## src/rtl/uart_rx.sv

```systemverilog
// rtl/uart_rx.sv - 8N1 UART receiver, 16x oversampling, small receive FIFO
module uart_rx #(
    parameter int CLK_HZ     = 50_000_000,
    parameter int BAUD       = 115200,
    parameter int FIFO_DEPTH = 4
) (
    input  logic       i_clk,
    input  logic       i_rst,
    input  logic       rx,
    output logic [7:0] o_data,
    output logic       o_valid,
    input  logic       i_ready,
    output logic       o_frame_err,
    output logic       o_overrun
);
    localparam int DIV   = (CLK_HZ + BAUD * 8) / (BAUD * 16);
    localparam int DIV_W = (DIV > 1) ? $clog2(DIV) : 1;
    localparam int PTR_W = (FIFO_DEPTH > 1) ? $clog2(FIFO_DEPTH) : 1;
    localparam int CNT_W = PTR_W + 1;
    localparam logic [DIV_W-1:0] DIV_MAX  = DIV_W'(DIV - 1);
    localparam logic [CNT_W-1:0] FULL_CNT = CNT_W'(FIFO_DEPTH);

    typedef enum logic [2:0] {
        IDLE,
        START,
        DATA,
        STOP,
        BREAK
    } state_t;

    logic             sync1_q, sync1_d;
    logic             rxs_q, rxs_d;
    logic [1:0]       sync_vld_q, sync_vld_d;
    logic             prev_q, prev_d;
    state_t           state_q, state_d;
    logic [DIV_W-1:0] div_cnt_q, div_cnt_d;
    logic [3:0]       sc_q, sc_d;
    logic [2:0]       bc_q, bc_d;
    logic [7:0]       shift_q, shift_d;
    logic [7:0]       mem_q [FIFO_DEPTH];
    logic [7:0]       mem_d [FIFO_DEPTH];
    logic [PTR_W-1:0] wr_ptr_q, wr_ptr_d;
    logic [PTR_W-1:0] rd_ptr_q, rd_ptr_d;
    logic [CNT_W-1:0] count_q, count_d;
    logic [7:0]       data_q, data_d;
    logic             valid_q, valid_d;
    logic             frame_err_q, frame_err_d;
    logic             overrun_q, overrun_d;

    logic tick;
    logic push_req;
    logic push;
    logic pop;
    logic full;

    always_comb begin
        sync1_d    = rx;
        rxs_d      = sync1_q;
        sync_vld_d = {sync_vld_q[0], 1'b1};
        // prev only tracks rxs once the synchroniser holds real line data, so a
        // line held low out of reset never looks like a falling edge
        prev_d     = sync_vld_q[1] ? rxs_q : 1'b0;

        tick       = (div_cnt_q == DIV_MAX);
        div_cnt_d  = tick ? '0 : div_cnt_q + DIV_W'(1);

        state_d     = state_q;
        sc_d        = sc_q;
        bc_d        = bc_q;
        shift_d     = shift_q;
        push_req    = 1'b0;
        frame_err_d = 1'b0;

        case (state_q)
            IDLE: begin
                if (prev_q && !rxs_q) begin
                    state_d   = START;
                    sc_d      = '0;
                    div_cnt_d = '0;
                end
            end
            START: begin
                if (tick) begin
                    if (sc_q == 4'd7) begin
                        if (!rxs_q) begin
                            state_d = DATA;
                            sc_d    = '0;
                            bc_d    = '0;
                        end else begin
                            state_d = IDLE;
                        end
                    end else begin
                        sc_d = sc_q + 4'd1;
                    end
                end
            end
            DATA: begin
                if (tick) begin
                    if (sc_q == 4'd15) begin
                        shift_d = {rxs_q, shift_q[7:1]};
                        sc_d    = '0;
                        if (bc_q == 3'd7) begin
                            state_d = STOP;
                        end else begin
                            bc_d = bc_q + 3'd1;
                        end
                    end else begin
                        sc_d = sc_q + 4'd1;
                    end
                end
            end
            STOP: begin
                if (tick) begin
                    if (sc_q == 4'd15) begin
                        if (rxs_q) begin
                            push_req = 1'b1;
                            state_d  = IDLE;
                        end else begin
                            frame_err_d = 1'b1;
                            state_d     = BREAK;
                        end
                    end else begin
                        sc_d = sc_q + 4'd1;
                    end
                end
            end
            BREAK: begin
                if (rxs_q) begin
                    state_d = IDLE;
                end
            end
            default: state_d = IDLE;
        endcase
    end

    always_comb begin
        pop       = valid_q & i_ready;
        full      = (count_q == FULL_CNT);
        // a pop in the same cycle frees the slot, so a full FIFO still accepts
        push      = push_req & (~full | pop);
        overrun_d = push_req & full & ~pop;

        mem_d    = mem_q;
        wr_ptr_d = wr_ptr_q;
        rd_ptr_d = rd_ptr_q;
        if (push) begin
            mem_d[wr_ptr_q] = shift_q;
            wr_ptr_d        = wr_ptr_q + PTR_W'(1);
        end
        if (pop) begin
            rd_ptr_d = rd_ptr_q + PTR_W'(1);
        end
        count_d = count_q + CNT_W'(push) - CNT_W'(pop);
        valid_d = (count_d != '0);
        data_d  = valid_d ? mem_d[rd_ptr_d] : 8'h00;
    end

    always_ff @(posedge i_clk) begin
        if (i_rst) begin
            sync1_q     <= 1'b1;
            rxs_q       <= 1'b1;
            sync_vld_q  <= '0;
            prev_q      <= 1'b0;
            state_q     <= IDLE;
            div_cnt_q   <= '0;
            sc_q        <= '0;
            bc_q        <= '0;
            shift_q     <= '0;
            mem_q       <= '{default: '0};
            wr_ptr_q    <= '0;
            rd_ptr_q    <= '0;
            count_q     <= '0;
            data_q      <= '0;
            valid_q     <= 1'b0;
            frame_err_q <= 1'b0;
            overrun_q   <= 1'b0;
        end else begin
            sync1_q     <= sync1_d;
            rxs_q       <= rxs_d;
            sync_vld_q  <= sync_vld_d;
            prev_q      <= prev_d;
            state_q     <= state_d;
            div_cnt_q   <= div_cnt_d;
            sc_q        <= sc_d;
            bc_q        <= bc_d;
            shift_q     <= shift_d;
            mem_q       <= mem_d;
            wr_ptr_q    <= wr_ptr_d;
            rd_ptr_q    <= rd_ptr_d;
            count_q     <= count_d;
            data_q      <= data_d;
            valid_q     <= valid_d;
            frame_err_q <= frame_err_d;
            overrun_q   <= overrun_d;
        end
    end

    assign o_data      = data_q;
    assign o_valid     = valid_q;
    assign o_frame_err = frame_err_q;
    assign o_overrun   = overrun_q;
endmodule

```

## config.mk

```make
export PLATFORM = asap7
export DESIGN_NAME = uart_rx
export DESIGN_NICKNAME = d
export VERILOG_FILES = /design/src/rtl/uart_rx.sv
export SDC_FILE = /design/constraint.sdc
export NUM_CORES = 1
export LEC_CHECK = 0
export BUFFER_PORTS_ARGS = -buffer_cell BUFx2_ASAP7_75t_R
export CORE_UTILIZATION = 65
export CORNER = BC
export DETAILED_ROUTE_END_ITERATION = 10
export GPL_ROUTABILITY_DRIVEN = 0
export GPL_TIMING_DRIVEN = 0
export HOLD_SLACK_MARGIN = 2.0
export PLACE_DENSITY = 0.94
export SYNTH_ARGS = -nofsm -noshare
export SYNTH_HDL_FRONTEND = slang
export SYNTH_SLANG_ARGS = --single-unit
```

## constraint.sdc

```tcl
# times in ps, capacitances in fF
create_clock -name i_clk -period 1100 [get_ports i_clk]
set_input_delay 110 -clock i_clk [delete_from_list [all_inputs] [get_ports i_clk]]
set_output_delay 110 -clock i_clk [all_outputs]
set_load 2 [all_outputs]
```

==> impl_results.md, run 1 <==
* Overall fraction of global-route tracks in use at 0.1055
* Count of buffers from port buffering at 14
* Initial Util at 0.6671
* Length in cells of the worst reg-to-reg path at 13
* Critical Setup Path Class: reg -> reg
* Detailed router's first-iteration violation count at 138
* First-pass iteration count of the detailed router at 4
* WL M3 at 545 um
* Global-route wire length before repair at 1.728 mm
* Ant. Diodes at 0
* Number of cells on the critical path at 13
* Syn Nets at 460
* Total core area at 85.76 sq um
* Detail Placement HPWL at 815 um
* Nets at 485
* Die Footprint at 129.5 sq um
* Syn. warnings at 1
* Final min period at roughly 380 ps
* Horizontal extent of the die at 11.38 um
* Fraction of final layout cells sized beyond drive strength 1 at 0.3814
* Area after detailed placement at 60.22 sq um
* Post-synthesis instance area at 57.21 sq um
* Unrepaired setup endpoints after global routing: false
* Worst-case setup slack after placement at 691.5 ps
* Max Clk Rate at about 2600 MHz
* Worst voltage drop across the vdd grid at 1.041 mV
* Arr. time, crit path at between 400 and 500 ps
* Number of instances in the synthesized netlist at 455
* M2 layer wirelength in the final routing at 353 um
* Routed wl M4 at about 150 um
* Hold violation count in the final report at 0
* Total clock buffers created by CTS at 9
* I/O pin count at 15
* Delay of the slowest critical-path stage at 56 ps
* Cell area power density at 3969 mW/mm^2
* Number of global-route vias before repair at roughly 3,900
* Vertical die dimension at between 10 and 15 um
* Transition time at the pin with the least slew margin at 50.30 ps
* Post-cts sizing count at 0
* Most common cell after layout, fill and taps aside: DFFHQNx1
* Leakage power at roughly 0.042 uW
* Ratio of routed vias to standard cells at between 7 and 8
* Deepest level of the CTS H-tree at 3
* Post-synthesis average cell area at 0.1257 sq um
* Post-Route Skew at about 4.7 ps
* Setup TNS at 0 ps
* Outcome: finished clean
* Max_cap viols at 0
* Wire length per cell at 1.975 um
* Num Clock Sinks at slightly below 80
* Required time reported for the critical path endpoint at between 1000 and 1500 ps
* Count of unique library cells instantiated by Yosys at 29
* Worst max-slew margin expressed relative to the limit at 0.8428
* Setup fix buffers added after clock tree synthesis at 0
* Sequential fraction of the synthesis area at 0.3976
* M4 GRT Util at 0.02715
* Max stage delay cell, worst path: DFFHQNx1
* Worst-case setup margin in the final layout at roughly 720 ps
* Count of nets left with antenna violations after detail routing at 0
* Internal reg-to-reg setup slack at ~720 ps
* Final Cell Area at roughly 62 sq um
* TritonCTS clock tree: built
* Global-route congestion overflow total at 0
* Worst hold stages at 1
* Buffers and inverters on the worst path at 2
* Largest buffer count on any clock path at 2
* Fin Hold WS at 32.56 ps
* Highest-count cells in the layout ignoring fill and taps: DFFHQNx1, INVx1, OA211x2, BUFx2, NAND2x1
* Hold Buf Count CTS at 0
* Vias at about 4,400
* Remaining design rule violation count at 0
* Synth-to-Final Area Change at 7.696%
* Latest clock arrival within the worst-skew pair at 50 ps
* Kind of start point of the critical path: flip-flop
* Routed WL at 1.092 mm
* Kind of capture point of the worst setup path: flip-flop
* Number of setup violations in the final report at 0
* Cell family contributing the most delay on the critical path: simple AND/OR/NAND/NOR gates
* Clock-pin slew of the registers on the worst-case setup and hold paths at 32 ps
* Tcrit/Tclk final at 0.3495
* Peak-usage layer in the global routing report: M2
* Largest net degree at the start of global routing at 15
* Largest fanout of any net on the critical path at 10
* M3 Usage GRT at 0.2210
* Number of max-slew violations in the final report at 0
* Synthesized flop and latch total at 78
* Cell-by-cell trace of the critical path: OR4x1 -> OR5x1 -> BUFx6f -> OR4x1 -> AO21x1 -> FAx1 -> XNOR2x2 -> XNOR2x2 -> OR3x1 -> AO21x1 -> OA211x2 -> BUFx3 -> AND2x2
* Class of the most critical hold timing path: reg -> reg
* Library cell used as clock root buffer: BUFx2
* Global-route M2 utilization at 0.2291
* Standard-cell rows at 34
[synth_stat cells]
master     n  area [sq um]
XOR2x2     1        0.1604
FAx1       1        0.2041
AND2x2    14         1.225
INVx1     75         3.281
NOR2x1     7        0.6124
AOI21x1    2        0.2333
AND3x1    15         1.312
BUFx3      1       0.08748
OA21x2    20         2.041
OAI21x1    5        0.5832
AO33x2     2        0.2916
AND4x1     9        0.9185
OAI22x1    2        0.2916
OR3x1     12         1.050
NAND2x1   35         3.062
OR4x1      9        0.9185
NOR3x1     1        0.1604
AO211x2    1        0.2333
AND5x1     6        0.6998
DFFHQNx1  78         22.74
AO21x1    13         1.137
OR5x1     28         3.266
BUFx2     27         1.968
BUFx6f     3        0.4374
OR2x2     10        0.8748
XNOR2x2    6        0.9623
AOI211x1   1        0.1750
OA211x2   70         8.165
AO32x1     1        0.1166
[per-stage QoR]
step	total power [uW]	std cells	util
after CTS	243.5	553	0.7185
after floorplan	178.4	455	-
after detailed placement	186.2	537	0.7021
final	244.6	553	0.7185
after global placement	184.5	537	0.7021
after global routing	249.4	553	0.7185
[flip-flops by register name (all words and copies together) (netlist names)]
register     cells
bc_q             3
o_data           8
prev_q           1
state_q          3
div_cnt_q        5
o_valid          1
rxs_d            1
wr_ptr_q         2
rd_ptr_q         2
rxs_q            1
o_overrun        1
o_frame_err      1
count_q          3
sync_vld_q       2
shift_q          8
sc_q             4
mem_q           32
[logic make-up (layout without fill, tap and decap cells)]
kind of cell,Yosys count,count (layout),share of synthesized area
xor+xnor,7,7,0.01962
compound gates,117,117,0.2319
buf+inv,106,136,0.1009
flops,78,78,0.3976
fa+ha+maj,1,1,0.003568
simple gates,146,146,0.2464
[per-layer routing]
layer | up-vias | share of wire
M1 | 1675 | -
M2 | 2251 | 0.32
M3 | 437 | 0.50
M4 | 55 | 0.14
M5 | 2 | 0.040
M6 | 0 | 0
M7 | - | 0
[cell type report]
type                            count  area (sq um)
Sequential cell                    78         22.74
Timing Repair Buffer               14         1.021
Clock buffer                       11        0.8894
Inverter                           75         3.281
Buffer                             31         2.493
Clock inverter                      5        0.5103
Tap cell                           68         1.983
Fill cell                         422         24.14
Multi-Input combinational cell    271         28.69
[report_power, final]
part | total [uW] | switching [uW] | internal (uW) | leakage [uW]
Clock | 61.7 | 42.3 | 19.4 | 0.000973
Sequential | 118 | 4.12 | 113 | 0.0128
Combinational | 65.3 | 36.3 | 29.0 | 0.0286
Total | 245 | 82.7 | 162 | 0.0423
[path summary, 6_finish.rpt]
path                               from        end
worst max-delay path            sc_q[1]  o_data[4]
worst min-delay path              rxs_d      rxs_q
worst max register to register  sc_q[1]  o_data[4]
worst min register to register    rxs_d      rxs_q
[worst register-to-register path: stages, from the launching register on]
cell	delay (ps)
DFFHQNx1	56
OR4x1	40
OR5x1	43
BUFx6f	20
OR4x1	34
AO21x1	22
FAx1	19
XNOR2x2	26
XNOR2x2	27
OR3x1	21
AO21x1	15
OA211x2	25
BUFx3	18
AND2x2	20
Power figures use the tool's default switching activity.
==> run 2, diff against run 1 <==
- CORE_UTILIZATION: 65 -> 56
- PLACE_DENSITY: 0.94 -> 0.87
- clock period: 1100 -> 340 ps (I/O delays scaled with it)
==> run 2 against run 1 <==
First-iteration DRC count is 11% higher. Critical path depth is 2 lower. Combinational power grew to 3.5 times the previous value. Global-route usage is 0.84 points lower. Routed wire length is 6.2% higher. Non-clock buffer count is 12 higher. Clock-buffer cell count is 1 higher. Sequential power grew to 3.2 times the previous value. Die area is 13% higher. Critical endpoint is now o_data[6].
==> impl_results.md, run 2 (synthesis gave the netlist of run 1 again) <==
* Vias at 4,439
* Die Footprint at 146.6 sq um
* Startpoint of the most critical setup path: sc_q[3]
* Routed WL at 1.160 mm
* Number of setup violations in the final report at 0
* Internal reg-to-reg setup slack at 0.7 ps
* Overall power at 829.4 uW
* Area of the multi-input gates at 28.93 sq um
* Transition time at the pin with the least slew margin at about 48 ps
* Setup TNS at 0 ps
* Overall fraction of global-route tracks in use at 0.09708
* Synth-to-Final Area Change at 10.42%
* Kind of start point of the critical path: flip-flop
* Most common cell after layout, fill and taps aside: DFFHQNx1
* Clock-pin slew of the registers on the worst-case setup and hold paths at 30 ps
* Ant. Diodes at 0
* Wire length per cell at 2.028 um
* Required time reported for the critical path endpoint at 388 ps
* Leakage power at 0.04405 uW
* Initial Util at 0.5702
* Global-route congestion overflow total at 0
* Highest-count cells in the layout ignoring fill and taps: DFFHQNx1, INVx1, OA211x2, BUFx2, NAND2x1
* Final min period at 339.3 ps
* Number of global-route vias before repair at 3,907
* Deepest level of the CTS H-tree at 3
* TritonCTS clock tree: built
* Core utilization of the finished layout at 0.6296
* Largest net degree at the start of global routing at 14
* Total area of sequential cells at between 20 and 25 sq um
* Largest buffer count on any clock path at 2
* Tcrit/Tclk final at 0.9981
* Critical Setup Path Class: reg -> reg
* Detail Placement HPWL at 821.8 um
* Kind of capture point of the worst setup path: flip-flop
* Worst max-slew margin expressed relative to the limit at 0.8500
* Nets at between 400 and 500
* Capturing point of the worst reg2reg path: o_data[6]
* First-pass iteration count of the detailed router at 4
* Latest clock arrival within the worst-skew pair at 49 ps
* Remaining design rule violation count at 0
* Max_cap viols at 0
* Register ranked first by flip-flop count: mem_q
* Outcome: finished clean
* Reg-to-reg startpoint: sc_q[3]
* Number of max-slew violations in the final report at 0
* Ratio of routed vias to standard cells at 7.760
* Num Clock Sinks at 78
* Total core area at 100.3 sq um
* Count of buffers from port buffering at 14
* Worst voltage drop across the vdd grid at ~3.5 mV
* Arr. time, crit path at 387 ps
* Hold violation count in the final report at 0
* Routed wl M4 at 133 um
* M2 layer wirelength in the final routing at 378 um
* Standard-cell rows at 37
* Total clock buffers created by CTS at 9
* Final Cell Area at 63.18 sq um
* Max Clk Rate at 2947 MHz
* Horizontal extent of the die at 12.11 um
* Area after detailed placement at 60.58 sq um
* Post-Route Skew at between 4 and 5 ps
* Largest fanout of any net on the critical path at 5
* Count of nets left with antenna violations after detail routing at 0
* Fin Hold WS at 6.924 ps
* Length in cells of the worst reg-to-reg path at 11
* I/O pin count at 15
* WL M3 at 617 um
* Class of the most critical hold timing path: in -> reg
* Library cell used as clock root buffer: BUFx2
* Number of flip-flops in the largest register at 32
* Critical hold path startpoint: i_rst
* Fraction of final layout cells sized beyond drive strength 1 at 0.4036
* Vertical die dimension at 12.11 um
* Unrepaired setup endpoints after global routing: true
* Cell area power density at 13,130 mW/mm^2
* Detailed router's first-iteration violation count at 153
* Worst setup endpoint: o_data[6]
* Number of inserted filler cells in the final layout at 475
* Global-route wire length before repair at 1.851 mm
==> run 2: area by class of cell <==
| type | count | share of cell area |
|---|---|---|
| clock buffers | 12 | 0.02031 |
| plain buffers | 28 | 0.03346 |
| multi-input cells | 272 | 0.4579 |
| clock inverters | 4 | 0.005077 |
| inverters | 75 | 0.05216 |
| repair buffers | 29 | 0.03646 |
| flip-flops and latches | 78 | 0.3605 |
| well taps | 74 | 0.03416 |
==> run 2: repair_timing <==
| action | 4_1_cts | 5_1_grt |
|---|---|---|
| endpoints found under the hold margin | 2 | 0 |
| hold buffers | 2 | 0 |
| pin swaps | 9 | 7 |
| setup buffers | 9 | 4 |
| endpoints found under the setup margin | 9 | 9 |
| gates resized for setup | 0 | 2 |
| gates cloned | 1 | 0 |
==> run 2: stage by stage <==
stage,setup WS [ps],instances
2_1_floorplan,-12.63,455
3_3_place_gp,-27.31,543
3_5_place_dp,-29.29,543
4_1_cts,-5.082,570
5_1_grt,-3.765,572
6_report,0.6539,572
==> run 2: metal layers <==
layer  up-vias  GRT usage  share of wire
M3         358     0.2115           0.53
M2        2334     0.2072           0.33
M4          43    0.01945           0.11
M7           -          0              0
M1        1704          -              -
M6           0          0              0
M5           0    0.03158          0.027
==> run 2: power by group <==
group | total [uW] | internal [uW] | switching [uW]
combinational | 230 | 103 | 127
clock | 219 | 92.7 | 127
sequential | 380 | 367 | 12.9
total | 829 | 563 | 266
==> run 2: worst min path at each step <==
| stage | to | slack (ps) | cells past startpoint |
|---|---|---|---|
| 6_report | sync_vld_q[1] | 7 | 3 |
| 5_1_grt | rxs_d | 5 | 3 |
| 4_1_cts | sync_vld_q[1] | 7 | 3 |
| 3_5_place_dp | rxs_q | 31 | 1 |
| 3_3_place_gp | rxs_q | 31 | 1 |
| 2_1_floorplan | sync_vld_q[1] | 29 | 1 |
==> run 2: worst max-delay path: stages, from the launching register on <==
cell and delay, ps:
DFFHQNx1 48, OR4x1 32, OR5x1 38, OR4x1 31
AO21x1 21, FAx1 19, XNOR2x2 25, XNOR2x2 26
OR3x1 20, AO21x1 21, OA211x2 38, OA21x2 17
==> run 3, diff against run 2 <==
- CORE_UTILIZATION: 56 -> 62
- PLACE_DENSITY: 0.87 -> 0.91
- SETUP_SLACK_MARGIN: default -> 20.0
- clock period: 340 -> 360 ps (I/O delays scaled with it)
==> run 3 against run 2 <==
Maximum frequency fell by 5.7%. Largest power group unchanged. First-iteration DRC count up 2.6%. Hold slack gained 2.4 ps. Sequential cell count unchanged. Register-to-register slack about the same. Core utilization grew 7.9 points. Die area is 8.1% lower. Critical endpoint is now o_data[3]. Clock power rose by 34%.
==> impl_results.md, run 3 (synthesis gave the netlist of run 1 again) <==
* Cell family contributing the most delay on the critical path: simple AND/OR/NAND/NOR gates
* Number of flip-flops in the largest register at 32
* Final Cell Area at 63.96 sq um
* Endpoint with the worst hold slack: sync_vld_q[1]
* Latest clock arrival within the worst-skew pair at 49 ps
* Fraction of final layout cells sized beyond drive strength 1 at 0.3984
* Kind of start point of the critical path: flip-flop
* M2 layer wirelength in the final routing at about 380 um
* Area after detailed placement at about 60 sq um
* Vias at 4,328
* Overall power at 873.8 uW
* Number of inserted filler cells in the final layout at 416
* Layout Cells excl Fill at ~570
* Deepest level of the CTS H-tree at 3
* Total core area at 90.32 sq um
* Required time reported for the critical path endpoint at a little over 400 ps
* Max Clk Rate at 2780 MHz
* Initial Util at 0.6334
* Register ranked first by flip-flop count: mem_q
* Length in cells of the worst reg-to-reg path at 14
* Arr. time, crit path at between 400 and 500 ps
* Routed wl M4 at roughly 130 um
* I/O pin count at 15
* Worst hold stages at 3
* Vertical die dimension at 11.61 um
* Library cell used as clock root buffer: BUFx2
* Standard-cell rows at 35
* Number of placed cells counting well taps at 539
* Buffers and inverters on the worst path at 3
* Critical hold path startpoint: i_rst
* Internal reg-to-reg setup slack at 0.3 ps
* Setup TNS at 0 ps
* Total clock buffers created by CTS at 9
* WL M3 at 589 um
* Ratio of routed vias to standard cells at 7.633
* Die Footprint at 134.7 sq um
* Post-Route Skew at 4.825 ps
* Final min period at 359.7 ps
* Largest net degree at the start of global routing at 14
* Cell-by-cell trace of the critical path: BUFx6f -> OR4x1 -> OR5x1 -> BUFx6f -> OR4x1 -> AO21x1 -> FAx1 -> XNOR2x2 -> XNOR2x2 -> OR3x1 -> AO21x1 -> OA211x2 -> BUFx4f -> AND2x4
* Wire length per cell at 1.977 um
* Highest-count cells in the layout ignoring fill and taps: DFFHQNx1, INVx1, OA211x2, BUFx2, NAND2x1
* Clock-pin slew of the registers on the worst-case setup and hold paths at ~30 ps
* Global-route congestion overflow total at 0
* Ant. Diodes at 0
* Largest fanout of any net on the critical path at 4
* Max stage delay cell, worst path: DFFHQNx1
* Class of the most critical hold timing path: in -> reg
* Routed WL at between 1 and 1.5 mm
* Core utilization of the finished layout at 0.7082
* Largest buffer count on any clock path at 2
* Delay of the slowest critical-path stage at 41 ps
* Global-route wire length before repair at 1.784 mm
* Leakage power at around 0.045 uW
* Critical Setup Path Class: reg -> reg
* TritonCTS clock tree: built
* Number of max-slew violations in the final report at 0
* Horizontal extent of the die at 11.61 um
* First-pass iteration count of the detailed router at 4
* Number of cells on the critical path at 14
* Number of global-route vias before repair at 3,833
* Unrepaired setup endpoints after global routing: true
* Synth-to-Final Area Change at 11.80%
* Num Clock Sinks at 78
* Number of setup violations in the final report at 0
* Capturing point of the worst reg2reg path: o_data[3]
* Reg-to-reg startpoint: sc_q[0]
* Detailed router's first-iteration violation count at between 150 and 200
* Detail Placement HPWL at 807.7 um
* Transition time at the pin with the least slew margin at approximately 52 ps
* Nets at roughly 500
* Outcome: finished clean
* Cell area power density at approximately 14,000 mW/mm^2
* Count of buffers from port buffering at 14
* Most common cell after layout, fill and taps aside: DFFHQNx1
* Worst max-slew margin expressed relative to the limit at 0.8373
* Count of nets left with antenna violations after detail routing at 0
* Worst voltage drop across the vdd grid at 4.679 mV
* Kind of capture point of the worst setup path: flip-flop
* Overall fraction of global-route tracks in use at 0.1003
* Max_cap viols at 0
* Tcrit/Tclk final at 0.9993
* Remaining design rule violation count at 0
* Hold violation count in the final report at 0
run 3: final cells by class:
type | count | area, sq um | area share
multi-input combinational | 271 | 28.81 | 0.4504
sequential | 78 | 22.76 | 0.3558
inverter | 75 | 3.281 | 0.05129
buffer | 31 | 2.552 | 0.03989
clock buffer | 15 | 2.347 | 0.03670
timing repair buffer | 26 | 2.070 | 0.03237
tap | 70 | 2.041 | 0.03191
clock inverter | 1 | 0.1021 | 0.001596
run 3: per-stage QoR:
stage	setup WS [ps]	hold WS [ps]
global placement	-6.784	30.88
global route	-4.551	7.531
floorplan	7.373	30.38
CTS	-2.108	8.689
detailed placement	-10.28	31.47
finish	0.2640	9.290
run 3: timing repair:
action                                  4_1_cts  5_1_grt
setup buffers                                 3        6
endpoints found under the hold margin         2        0
hold buffers                                  2        0
resized for setup                             0        2
gates cloned                                  0        1
endpoints found under the setup margin        9        9
pin swaps                                     6        9
run 3: how the worst max path moves through the flow:
stage            start        end  slack, ps
2_1_floorplan  sc_q[0]  o_data[0]          7
3_3_place_gp   sc_q[0]  o_data[1]         -7
3_5_place_dp   sc_q[0]  o_data[0]        -10
4_1_cts        sc_q[1]  o_data[6]         -2
5_1_grt        sc_q[0]  o_data[7]         -5
6_report       sc_q[0]  o_data[3]        0.3
run 3: worst min-delay path: cells and delay by family:
| family | cells | cell delay [ps] |
|---|---|---|
| AND/OR/NAND/NOR | 1 | 8 |
| buffers and inverters | 2 | 27 |
run 3: power breakdown:
part           switching [uW]  total, uW  internal [uW]
Clock                     121        293            172
Combinational             118        222            104
Sequential               12.4        359            346
run 3: metal layers:
layer / up-vias / part of all wire / GRT usage
M1: 1699 / - / -
M2: 2256 / 0.34 / 0.2186
M7: - / 0 / 0
M4: 38 / 0.11 / 0.01980
M6: 0 / 0 / 0
M3: 335 / 0.53 / 0.2183
M5: 0 / 0.025 / 0.02908
